File: src/rtl/fetch_stage.sv
// Purpose: IF stage owning the PC, issuing single-outstanding fetches and loading the IF/ID register.
// Latency: an instruction reaches IF/ID on the clock edge after its imem_rvalid, or on the edge after a stall releases.
// Backpressure: pc_write/ifid_write stalls park returned data in a one-entry buffer; flush overrides stalls.
module fetch_stage #(
    parameter int unsigned     XLEN      = 32,
    parameter logic [XLEN-1:0] RESET_PC  = '0,
    parameter logic [31:0]     NOP_INSTR = 32'h0000_0013
) (
    input  logic            clk,
    input  logic            rst,
    input  logic            pc_write,
    input  logic            ifid_write,
    input  logic            flush,
    input  logic [XLEN-1:0] redirect_pc,
    output logic            imem_req,
    output logic [XLEN-1:0] imem_addr,
    input  logic            imem_rvalid,
    input  logic [31:0]     imem_rdata,
    output logic [XLEN-1:0] ifid_pc,
    output logic [31:0]     ifid_instr,
    output logic            ifid_valid,
    output logic [4:0]      ifid_rs1,
    output logic [4:0]      ifid_rs2
);

    localparam logic [1:0] ST_FETCH = 2'd0;
    localparam logic [1:0] ST_HOLD  = 2'd1;
    localparam logic [1:0] ST_DRAIN = 2'd2;

    logic [1:0]      state;
    logic [1:0]      state_n;
    logic [XLEN-1:0] pc;
    logic [XLEN-1:0] pc_n;
    logic [31:0]     hold_instr;
    logic [31:0]     hold_instr_n;
    logic [XLEN-1:0] drain_addr;
    logic [XLEN-1:0] drain_addr_n;
    logic [XLEN-1:0] ifid_pc_n;
    logic [31:0]     ifid_instr_n;
    logic            ifid_valid_n;

    logic            stall;
    logic            avail;
    logic [XLEN-1:0] pc_plus4;
    logic [XLEN-1:0] redirect_aligned;

    assign stall            = ~pc_write | ~ifid_write;
    assign avail            = ((state == ST_FETCH) & imem_rvalid) | (state == ST_HOLD);
    assign pc_plus4         = pc + XLEN'(4);
    assign redirect_aligned = {redirect_pc[XLEN-1:2], 2'b00};

    // Request is gated by rst so it drops immediately on an asynchronous reset.
    // DRAIN keeps presenting the abandoned address until its response arrives,
    // because the PC has already been retargeted.
    assign imem_req  = ~rst & (state != ST_HOLD);
    assign imem_addr = (state == ST_DRAIN) ? drain_addr : pc;

    // Register-field decode for the hazard unit.
    assign ifid_rs1 = ifid_instr[19:15];
    assign ifid_rs2 = ifid_instr[24:20];

    // Next-state, PC, buffer and IF/ID selection.
    always_comb begin
        state_n      = state;
        pc_n         = pc;
        hold_instr_n = hold_instr;
        drain_addr_n = drain_addr;
        ifid_pc_n    = ifid_pc;
        ifid_instr_n = ifid_instr;
        ifid_valid_n = ifid_valid;

        if (flush) begin
            // Flush beats any stall: bubble into IF/ID, retarget PC, drop buffer.
            ifid_pc_n    = pc;
            ifid_instr_n = NOP_INSTR;
            ifid_valid_n = 1'b0;
            pc_n         = redirect_aligned;
            unique case (state)
                ST_FETCH: begin
                    if (!imem_rvalid) begin
                        // The request is still in flight; wait for it and discard.
                        state_n      = ST_DRAIN;
                        drain_addr_n = pc;
                    end else begin
                        state_n = ST_FETCH;
                    end
                end
                ST_HOLD:  state_n = ST_FETCH;
                ST_DRAIN: state_n = ST_DRAIN;
                default:  state_n = ST_FETCH;
            endcase
        end else begin
            unique case (state)
                ST_FETCH: begin
                    if (avail && !stall) begin
                        ifid_pc_n    = pc;
                        ifid_instr_n = imem_rdata;
                        ifid_valid_n = 1'b1;
                        pc_n         = pc_plus4;
                    end else if (avail && stall) begin
                        // Data arrived while decode is blocked: park it.
                        hold_instr_n = imem_rdata;
                        state_n      = ST_HOLD;
                    end else if (!stall) begin
                        ifid_pc_n    = pc;
                        ifid_instr_n = NOP_INSTR;
                        ifid_valid_n = 1'b0;
                    end
                end
                ST_HOLD: begin
                    if (!stall) begin
                        ifid_pc_n    = pc;
                        ifid_instr_n = hold_instr;
                        ifid_valid_n = 1'b1;
                        pc_n         = pc_plus4;
                        state_n      = ST_FETCH;
                    end
                end
                ST_DRAIN: begin
                    if (!stall) begin
                        ifid_pc_n    = pc;
                        ifid_instr_n = NOP_INSTR;
                        ifid_valid_n = 1'b0;
                    end
                    if (imem_rvalid) begin
                        state_n = ST_FETCH;
                    end
                end
                default: begin
                    state_n = ST_FETCH;
                end
            endcase
        end
    end

    // Control state: FSM, PC, parked instruction and abandoned address.
    always_ff @(posedge clk or posedge rst) begin
        if (rst) begin
            state      <= ST_FETCH;
            pc         <= RESET_PC;
            hold_instr <= NOP_INSTR;
            drain_addr <= RESET_PC;
        end else begin
            state      <= state_n;
            pc         <= pc_n;
            hold_instr <= hold_instr_n;
            drain_addr <= drain_addr_n;
        end
    end

    // IF/ID pipeline register.
    always_ff @(posedge clk or posedge rst) begin
        if (rst) begin
            ifid_pc    <= '0;
            ifid_instr <= NOP_INSTR;
            ifid_valid <= 1'b0;
        end else begin
            ifid_pc    <= ifid_pc_n;
            ifid_instr <= ifid_instr_n;
            ifid_valid <= ifid_valid_n;
        end
    end

endmodule

File: config.mk
export PLATFORM = asap7
export DESIGN_NAME = fetch_stage
export DESIGN_NICKNAME = d
export VERILOG_FILES = /design/src/rtl/fetch_stage.sv
export SDC_FILE = /design/constraint.sdc
export NUM_CORES = 1
export LEC_CHECK = 0
export BUFFER_PORTS_ARGS = -buffer_cell BUFx2_ASAP7_75t_R
export CAP_MARGIN = 20
export CORE_AREA = 1.5 1.5 22 22.2
export CORNER = BC
export CTS_CLUSTER_DIAMETER = 10
export DETAILED_ROUTE_END_ITERATION = 8
export DIE_AREA = 0 0 23.5 23.7
export PLACE_DENSITY = 0.5
export SLEW_MARGIN = 20
export SYNTH_ARGS = -nofsm -noshare
export SYNTH_HDL_FRONTEND = slang
export SYNTH_SLANG_ARGS = --single-unit
File: constraint.sdc
# times in ps, capacitances in fF
create_clock -name clk -period 1605 [get_ports clk]
set_input_delay 481.5 -clock clk [delete_from_list [all_inputs] [get_ports clk]]
set_output_delay 481.5 -clock clk [all_outputs]
set_load 1 [all_outputs]
==> results.py, run 1 <==
metrics = {
    "drt": {
        "drtIter0Drc": 223,
        "viasPerCell": 7.10,
        "wirelength_mm": 3.31,
        "drtPass1Iterations": 4,
        "drc": 0,
        "vias": 9080,
        "postRouteAntennaNets": 0,
        "avgRoutedWirePerCell_um": 2.59,
    },
    "floorplan": {
        "initial_core_util_pct": 29.6,
        "core.rowCount": 76,
        "die_area_sq_um": 557,
        "ios": 178,
        "die_height_um": 23.7,
        "coreArea_sq_um": 420,
        "dieWidth_um": 23.5,
    },
    "worst_setup_path": {
        "path_class": "input port to output pin",
        "crit_arrival_ps": 615,
        "rr_worst_depth": 5,
        "cp_max_fo": 55,
        "cp.required_ps": 1124,
        "r2r_end": "ifid_instr[21]$_DFFE_PP0P_",
        "r2r_slack_ps": 1252,
        "critPathCaptureType": "output pin",
        "r2r-start": "state[1]$_DFFE_PP0P_",
        "critPathLaunchType": "input port",
    },
    "hold_path": {
        "holdPathEnd": "drain_addr[26]$_DFFE_PP0P_",
        "whs_path_depth": 1,
        "hp-start": "drain_addr[26]$_DFFE_PP0P_",
        "min_path_type": "flip-flop to flip-flop",
    },
    "power": {
        "ir_worst_vdd_mv": 0.730,
        "p_leak_uw": 0.0705,
        "power_uw": 430,
        "power.density_nw_per_um2": 2910,
    },
    "clocking": {
        "clock-sinks": 157,
        "cts.clk_slew.worst_paths_ps": 12,
        "cts-root-buf": "BUFx4",
        "postCtsSetupBuffers": 0,
        "cts_made_buffers": 17,
        "cts_max_level": 4,
        "cts_tree": "done",
        "clk_latency_ps": 65,
        "cts-hold-fix-buffers": 0,
        "clk_path_buf_depth": 2,
        "ctsResizeCount": 0,
    },
    "final_layout": {
        "area_growth_pct": 18.8,
        "fin_area_sq_um": 148,
        "finalNetCount": 1185,
        "post_layout_nonfiller_instances": 1279,
        "drive_above_1_share_pct": 35.6,
        "diodes": 0,
    },
    "grt": {
        "grt-ovfl-total": 0,
        "gr-usage-all-layers_pct": 7.12,
        "top_usage_layer": "M2",
        "grt_pass1_vias": 8218,
        "grt_max_degree": 105,
        "m4_usage_pct": 2.77,
        "use_m2_pct": 16.1,
        "grt_pass1_wl_mm": 4.92,
        "use_m3_pct": 13.8,
    },
    "yosys": {
        "async_flop_share_pct": 100,
        "ys_types": 33,
        "avgSynthCellArea_sq_um": 0.147,
        "synth_top_area_share_pct": 47.8,
        "synthesis.instances": 845,
        "synth_top_area_cell": "DFFASRHQNx1",
        "ys_seq_area_share_pct": 47.8,
        "synth_seq_cells": 157,
        "syn_area_sq_um": 124,
        "synthFlopType": "DFFASRHQNx1",
        "yosys_warnings": 1,
        "synth.most_common_cell": "DFFASRHQNx1",
        "ys_top_cells_by_count": "DFFASRHQNx1 (157), INVx1 (100), BUFx2 (80)",
        "synth.area.top_cells": "DFFASRHQNx1 (48%), AOI21x1 (5.6%), OA21x2 (5.4%)",
    },
    "sta": {
        "relSlewSlack_pct": 34.7,
        "fmax_mhz": 912,
        "worst_slack_ps": 509,
        "finalHoldViolCount": 0,
        "final.setup.tns_ps": 0,
        "tightest_slew_ps": 209,
        "finalMaxSlewViolations": 0,
        "fin_crit_ps": 1096,
        "finalSetupViolCount": 0,
        "period_share_pct": 68.3,
        "fin_worst_skew_ps": 4.34,
        "rsz0062_at_grt": "false",
    },
    "status": {
        "status": "finished clean",
    },
    "run": {
        "maxCapViolations": 0,
    },
    "place": {
        "dpl_cell_area_sq_um": 142,
        "hpwlAfterDp_mm": 2.03,
        "port_buffers": 171,
        "dp_cells": 1246,
        "place.gp.congestion": 0.533,
        "dp_slack_ps": 513,
    },
}
==> cell type report <==
type | count | area [sq um]
fill | 2071 | 272
multi-input combinational | 498 | 53.7
timing repair buffer | 180 | 13.8
clock inverter | 5 | 0.365
inverter | 100 | 4.40
clock buffer | 26 | 4.59
sequential | 157 | 59.5
tap | 152 | 4.43
tie | 161 | 7.04
==> power by group <==
part | internal, uW | switching, uW
clock network | 78.9 | 57.7
registers | 157 | 20.8
logic | 59.7 | 55.0
==> worst max-delay path by stage <==
stage | endpoint | slack, ps | cells past startpoint | start
6_report | imem_req | 509 | 4 | rst
5_1_grt | imem_req | 501 | 4 | rst
4_1_cts | imem_req | 513 | 4 | rst
3_5_place_dp | imem_req | 513 | 4 | rst
3_3_place_gp | imem_req | 515 | 4 | rst
2_1_floorplan | imem_req | 255 | 2 | rst
==> routing by layer <==
| layer | part of all wire [%] | up-vias | wire length [um] |
|---|---|---|---|
| M4 | 9.2 | 102 | 305 |
| M6 | 0 | 0 | 0 |
| M5 | 3.7 | 0 | 121 |
| M7 | 0 | - | 0 |
| M1 | - | 3246 | - |
| M2 | 40 | 5195 | 1320 |
| M3 | 47 | 537 | 1560 |
==> flip-flops by register name, summed over array words and instances (netlist names) <==
register    cells
drain_addr     30
hold_instr     32
ifid_instr     32
ifid_pc        30
ifid_valid      1
pc             30
state           2
==> cells in the final DEF, fill, tap and decap left out, types with 2 or more instances in the layout <==
cell type,netlist,layout
AOI211x1,2,2
AO21x1,28,27
OAI21x1,6,6
AO21x2,1,2
OR4x1,15,15
AND4x1,2,2
OA211x2,31,31
NAND2x1,71,71
XNOR2x2,4,4
BUFx8,0,4
OR3x1,15,15
TIELOx1,1,4
BUFx16f,0,2
AOI22x1,4,4
AO221x1,32,32
TIEHIx1,1,157
OA21x2,66,66
AND2x2,57,57
OR2x2,4,4
OAI22x1,2,2
INVx1,100,99
BUFx3,3,6
INVx3,0,6
AO22x1,28,28
OR5x1,11,10
BUFx2,80,175
AND3x1,33,33
BUFx10,0,16
XOR2x2,22,22
AOI21x1,60,60
DFFASRHQNx1,157,157
==> cells by family (layout without fill, tap and decap cells) <==
logic type	Yosys count	count (layout)	share of synthesized area [%]
xor gates and xnor gates	26	26	3.35
adders and majority gates	1	1	0.105
DFF	157	157	47.8
other	2	161	0.0703
buffers and inverters	188	311	8.93
and+or+nand+nor	209	209	15.2
AOI/OAI and AO/OA	262	262	24.5
==> worst max-delay path: stages <==
cell    delay (ps)
BUFx2           12
INVx3           36
AND2x2          40
BUFx2           15
==> stage by stage <==
| stage | util, % | hold WS, ps |
|---|---|---|
| floorplan | - | 37.2 |
| global placement | 33.9 | 38.1 |
| detailed placement | 33.9 | 38.5 |
| CTS | 35.0 | 38.7 |
| global route | 35.2 | 39.6 |
| finish | 35.2 | 38.4 |
Note: power is estimated with default switching activity, not from simulation.
==> run 2, diff against run 1 <==
Settings changed: ABC_AREA from default to 1, CORE_AREA 1.5 1.5 22 22.2 to 1.5 1.5 22.9 23.1, DIE_AREA 0 0 23.5 23.7 to 0 0 24.4 24.6, PLACE_DENSITY 0.5 to 0.51.
Clock period 1605 ps to 980 ps, I/O delays scaled along.
==> results.py, run 2 <==
metrics = {
    "yosys": {
        "ys_types": 28,
        "synth.area.top_cells": "DFFASRHQNx1 (44%), OAI21x1 (11%), NAND2x1 (11%)",
        "synth_top_area_share_pct": 43.8,
        "avgSynthCellArea_sq_um": 0.135,
        "async_flop_share_pct": 100,
        "synthFlopType": "DFFASRHQNx1",
        "synthesis.instances": 1007,
        "synth_top_area_cell": "DFFASRHQNx1",
        "synth.most_common_cell": "NAND2x1",
        "ys_seq_area_share_pct": 43.8,
        "yosys_warnings": 1,
        "syn_area_sq_um": 136,
        "ys_top_cells_by_count": "NAND2x1 (176), DFFASRHQNx1 (157), OAI21x1 (133)",
        "synth_seq_cells": 157,
    },
    "floorplan": {
        "initial_core_util_pct": 29.8,
        "dieWidth_um": 24.4,
        "die_height_um": 24.6,
        "core.rowCount": 79,
        "die_area_sq_um": 600,
        "coreArea_sq_um": 456,
        "ios": 178,
    },
    "clocking": {
        "cts-hold-fix-buffers": 0,
        "cts-root-buf": "BUFx8",
        "ctsResizeCount": 0,
        "clk_path_buf_depth": 2,
        "cts_tree": "done",
        "cts.clk_slew.worst_paths_ps": 12,
        "clk_latency_ps": 75,
        "cts_made_buffers": 17,
        "postCtsSetupBuffers": 0,
        "clock-sinks": 157,
        "cts_max_level": 4,
    },
    "run": {
        "maxCapViolations": 0,
    },
    "sta": {
        "finalHoldViolCount": 0,
        "tightest_slew_ps": 226,
        "period_share_pct": 65.7,
        "fmax_mhz": 1550,
        "relSlewSlack_pct": 29.3,
        "finalMaxSlewViolations": 0,
        "worst_slack_ps": 336,
        "final.setup.tns_ps": 0,
        "fin_worst_skew_ps": 21.4,
        "fin_crit_ps": 644,
        "rsz0062_at_grt": "false",
        "finalSetupViolCount": 0,
    },
    "worst_setup_path": {
        "crit_arrival_ps": 350,
        "critPathCaptureType": "output pin",
        "critPathLaunchType": "flip-flop",
        "cp.required_ps": 686,
        "path_class": "flip-flop to output pin",
        "cp_max_fo": 50,
    },
    "drt": {
        "wirelength_mm": 3.35,
        "m2Wirelength_mm": 1.31,
        "wl_m3_mm": 1.61,
        "drtPass1Iterations": 3,
        "vias": 9589,
        "routed.top_layer": "M5",
        "drtIter0Drc": 125,
        "wl_m4_um": 309,
        "drc": 0,
        "viasPerCell": 6.55,
        "avgRoutedWirePerCell_um": 2.29,
        "postRouteAntennaNets": 0,
    },
    "final_layout": {
        "top_regs": "hold_instr: 32 flops, ifid_instr: 32 flops",
        "final_cell_mix": "NAND2x1 (176), BUFx2 (172), DFFASRHQNx1 (157), TIEHIx1 (157), OAI21x1 (133)",
        "finalNetCount": 1364,
        "fin_area_sq_um": 163,
        "drive_above_1_share_pct": 21.2,
        "post_layout_nonfiller_instances": 1465,
        "diodes": 0,
        "mostFrequentLayoutCell": "NAND2x1",
        "area_growth_pct": 19.9,
    },
    "place": {
        "hpwlAfterDp_mm": 2.34,
        "place.gp.congestion": 0.532,
        "port_buffers": 171,
        "dp_slack_ps": 320,
        "dp_cells": 1431,
        "dpl_cell_area_sq_um": 155,
    },
    "grt": {
        "grt-ovfl-total": 0,
        "grt_max_degree": 109,
        "grt_pass1_wl_mm": 5.12,
        "grt_pass1_vias": 8861,
        "gr-usage-all-layers_pct": 6.90,
    },
    "power": {
        "p_leak_uw": 0.0797,
        "ir_worst_vdd_mv": 2.33,
        "power.density_nw_per_um2": 5780,
        "power_uw": 942,
    },
    "hold_path": {
        "min_path_type": "flip-flop to flip-flop",
    },
    "status": {
        "status": "finished clean",
    },
}
[run 2: cell types whose count changed after synthesis, moves of 31 or more]
cell     delta
NAND2x1   +105
AND2x2     -54
OA21x2     -32
OAI21x1   +127
AO21x1     +74
AO221x1    -32
OA211x2    -31
AOI21x1    -53
NOR2x1    +117
[run 2: final timing paths]
check / start / end / slack (ps) / cells after the start
max in group asynchronous: rst / drain_addr[6]$_DFFE_PP0P_ / 584 / 3
worst min register to register: ifid_pc[17]$_DFFE_PP0P_ / ifid_pc[17]$_DFFE_PP0P_ / 38 / 1
worst max-delay path: state[0]$_DFFE_PP0P_ / imem_addr[30] / 336 / 7
worst max register to register: state[0]$_DFFE_PP0P_ / pc[11]$_DFFE_PP0P_ / 654 / 7
worst min-delay path: ifid_pc[17]$_DFFE_PP0P_ / ifid_pc[17]$_DFFE_PP0P_ / 38 / 1
min in group asynchronous: rst / ifid_instr[8]$_DFFE_PP0P_ / 242 / 2
[run 2: logic make-up (layout without fill, tap and decap cells)]
logic type	Yosys count	count (layout)	synth area share, %
and+or+nand+nor	350	350	22.9
AOI/OAI and AO/OA	302	302	24.0
buffers and inverters	185	326	7.95
DFF	157	157	43.8
xor gates and xnor gates	11	11	1.30
other	2	161	0.0644
[run 2: stage by stage]
step	hold slack, ps	utilization [%]
after floorplan	36.9	-
after CTS	38.4	35.6
final	37.9	35.7
after global routing	39.1	35.7
after global placement	38.0	33.9
after detailed placement	38.3	34.0
[run 2: layout make-up]
| cell class | count | area (sq um) |
|---|---|---|
| Timing Repair Buffer | 180 | 14.1 |
| Multi-Input combinational cell | 663 | 65.6 |
| Sequential cell | 157 | 59.5 |
| Fill cell | 2306 | 293 |
| Clock buffer | 19 | 5.61 |
| Inverter | 114 | 5.06 |
| Tie cell | 161 | 7.04 |
| Tap cell | 158 | 4.61 |
| Clock inverter | 13 | 1.49 |
[run 2: power by group]
group	internal (uW)	switching (uW)	total (uW)
Clock	176	123	299
Combinational	141	158	299
Sequential	292	51.9	344
Total	610	332	942
[run 2: layer usage]
| metal | GRT usage (%) | vias up |
|---|---|---|
| M1 | - | 3634 |
| M2 | 15.2 | 5384 |
| M3 | 13.2 | 455 |
| M4 | 3.41 | 116 |
| M5 | 2.15 | 0 |
| M6 | 0 | 0 |
| M7 | 0 | - |
[run 2: critical path, cell delays in order, from the launching register on]
cell	delay [ps]
DFFASRHQNx1	57
INVx1	23
NOR2x1	23
INVx2	57
BUFx3	51
NOR2x1	15
AO21x1	19
BUFx2	15
==> run 3, diff against run 2 <==
Settings changed: ABC_AREA 1 to 0, CORE_AREA 1.5 1.5 22.9 23.1 to 1.5 1.5 22 22.2, DIE_AREA 0 0 24.4 24.6 to 0 0 23.5 23.7, PLACE_DENSITY 0.51 to 0.5.
Clock period 980 ps to 680 ps, I/O delays scaled along.
==> results.py, run 3 (synthesis gave the netlist of run 1 again) <==
metrics = {
    "status": {
        "status": "finished clean",
    },
    "worst_setup_path": {
        "cp_max_fo": 20,
        "critPathCapture": "imem_addr[11]",
        "r2r_end": "pc[26]$_DFFE_PP0P_",
        "cp_top_family": "simple AND/OR/NAND/NOR gates",
        "r2r-start": "state[0]$_DFFE_PP0P_",
        "timing.critical_path.from": "state[1]$_DFFE_PP0P_",
        "critPathLaunchType": "flip-flop",
        "path_buf_inv": 3,
        "slowest_delay_ps": 80,
        "critPathCaptureType": "output pin",
        "cp_cell_sequence": "INVx1 > NAND2x1 > BUFx3 > AOI21x1 > BUFx2",
        "path_class": "flip-flop to output pin",
        "crit_arrival_ps": 305,
        "slowest_stage": "NAND2x1",
        "cp.required_ps": 476,
        "r2r_slack_ps": 378,
        "cp_num_cells": 5,
        "rr_worst_depth": 6,
    },
    "final_layout": {
        "final_cell_mix": "BUFx2 (173), DFFASRHQNx1 (157), TIEHIx1 (157), INVx1 (99), NAND2x1 (71)",
        "seqCellArea_sq_um": 59.5,
        "nFillCells": 2041,
        "diodes": 0,
        "post_layout_nonfiller_instances": 1284,
        "multi_input_comb_area_sq_um": 53.7,
        "fin_area_sq_um": 149,
        "top_regs": "hold_instr: 32 flops, ifid_instr: 32 flops",
        "finalNetCount": 1189,
        "final_util_pct": 35.5,
        "drive_above_1_share_pct": 35.9,
        "mostFrequentLayoutCell": "BUFx2",
        "area_growth_pct": 19.8,
    },
    "floorplan": {
        "initial_core_util_pct": 29.6,
        "die_height_um": 23.7,
        "dieWidth_um": 23.5,
        "ios": 178,
        "die_area_sq_um": 557,
        "core.rowCount": 76,
        "coreArea_sq_um": 420,
    },
    "place": {
        "dp_cells": 1248,
        "hpwlAfterDp_mm": 2.06,
        "dpl_cell_area_sq_um": 142,
        "place.gp.congestion": 0.525,
        "port_buffers": 171,
    },
    "drt": {
        "drc": 0,
        "wl_m3_mm": 1.54,
        "avgRoutedWirePerCell_um": 2.53,
        "wl_m4_um": 267,
        "drtPass1Iterations": 4,
        "vias": 8979,
        "drtIter0Drc": 250,
        "postRouteAntennaNets": 0,
        "m2Wirelength_mm": 1.34,
        "viasPerCell": 6.99,
        "wirelength_mm": 3.25,
    },
    "clocking": {
        "clk_latency_ps": 65,
        "cts.clk_slew.worst_paths_ps": 13,
        "cts_made_buffers": 17,
        "ctsResizeCount": 0,
        "cts-hold-fix-buffers": 0,
        "cts_tree": "done",
        "clock-sinks": 157,
        "cts_max_level": 4,
        "postCtsSetupBuffers": 0,
        "clk_path_buf_depth": 2,
        "cts-root-buf": "BUFx4",
    },
    "sta": {
        "final.setup.tns_ps": 0,
        "holdWs_ps": 38.3,
        "finalMaxSlewViolations": 0,
        "rsz0062_at_grt": "false",
        "finalHoldViolCount": 0,
        "relSlewSlack_pct": 24.4,
        "fin_crit_ps": 509,
        "fmax_mhz": 1970,
        "finalSetupViolCount": 0,
        "tightest_slew_ps": 242,
        "fin_worst_skew_ps": 3.74,
        "period_share_pct": 74.8,
    },
    "power": {
        "p_switching_uw": 321,
        "switching_share_pct": 31.1,
        "clkPwrFrac_pct": 32.9,
        "ir_worst_vdd_mv": 1.61,
        "p_leak_uw": 0.0718,
        "p_comb_share_pct": 26.4,
        "p_int_uw": 711,
        "power.density_nw_per_um2": 6930,
        "seqPwrFrac_pct": 40.8,
    },
    "grt": {
        "grt_max_degree": 84,
        "grt_pass1_wl_mm": 4.89,
        "gr-usage-all-layers_pct": 7.06,
        "grt-ovfl-total": 0,
        "grt_pass1_vias": 8138,
    },
    "hold_path": {
        "min_path_type": "flip-flop to flip-flop",
    },
    "run": {
        "maxCapViolations": 0,
    },
}
[run 3: changes by cell type in the layout (fill, tap and decap cells not counted), moves of 28 or more]
cell     change
OAI21x1    -127
AO22x1      +28
AO21x1      -75
OA211x2     +31
AND2x2      +54
AO221x1     +32
AOI21x1     +53
NOR2x1     -116
OA21x2      +32
NAND2x1    -105
[run 3: power by group through the flow]
stage | logic, uW | registers [uW] | clock network [uW]
2_1_floorplan | 216 | 417 | 0
3_3_place_gp | 272 | 427 | 0
3_5_place_dp | 274 | 427 | 0
4_1_cts | 274 | 421 | 348
5_1_grt | 290 | 425 | 358
6_report | 272 | 421 | 340
[run 3: area by class of cell]
type | count | area share, %
clock buffer | 25 | 3.18
clock inverter | 7 | 0.391
inverter | 100 | 2.95
multi-input combinational | 498 | 36.0
sequential | 157 | 39.9
tap | 152 | 2.97
tie | 161 | 4.73
timing repair buffer | 184 | 9.79
[run 3: layer usage]
metal  share of wire (%)  global-route usage (%)
M2                    41                    16.1
M3                    47                    13.9
M4                   8.2                    2.50
M5                   3.4                    2.15
M6                     0                       0
M7                     0                       0
[run 3: worst min-delay path by stage]
stage | slack (ps) | cells after the start | startpoint | end
floorplan | 37 | 1 | drain_addr[18]$_DFFE_PP0P_ | drain_addr[18]$_DFFE_PP0P_
global placement | 38 | 1 | drain_addr[15]$_DFFE_PP0P_ | drain_addr[15]$_DFFE_PP0P_
detailed placement | 39 | 1 | drain_addr[10]$_DFFE_PP0P_ | drain_addr[10]$_DFFE_PP0P_
CTS | 39 | 1 | drain_addr[10]$_DFFE_PP0P_ | drain_addr[10]$_DFFE_PP0P_
global route | 39 | 1 | drain_addr[28]$_DFFE_PP0P_ | drain_addr[28]$_DFFE_PP0P_
finish | 38 | 1 | drain_addr[3]$_DFFE_PP0P_ | drain_addr[3]$_DFFE_PP0P_
[run 3: metrics by stage]
stage | setup slack (ps) | power [uW]
floorplan | 63.6 | 633
global placement | 185 | 699
detailed placement | 185 | 701
CTS | 163 | 1040
global route | 152 | 1070
finish | 171 | 1030
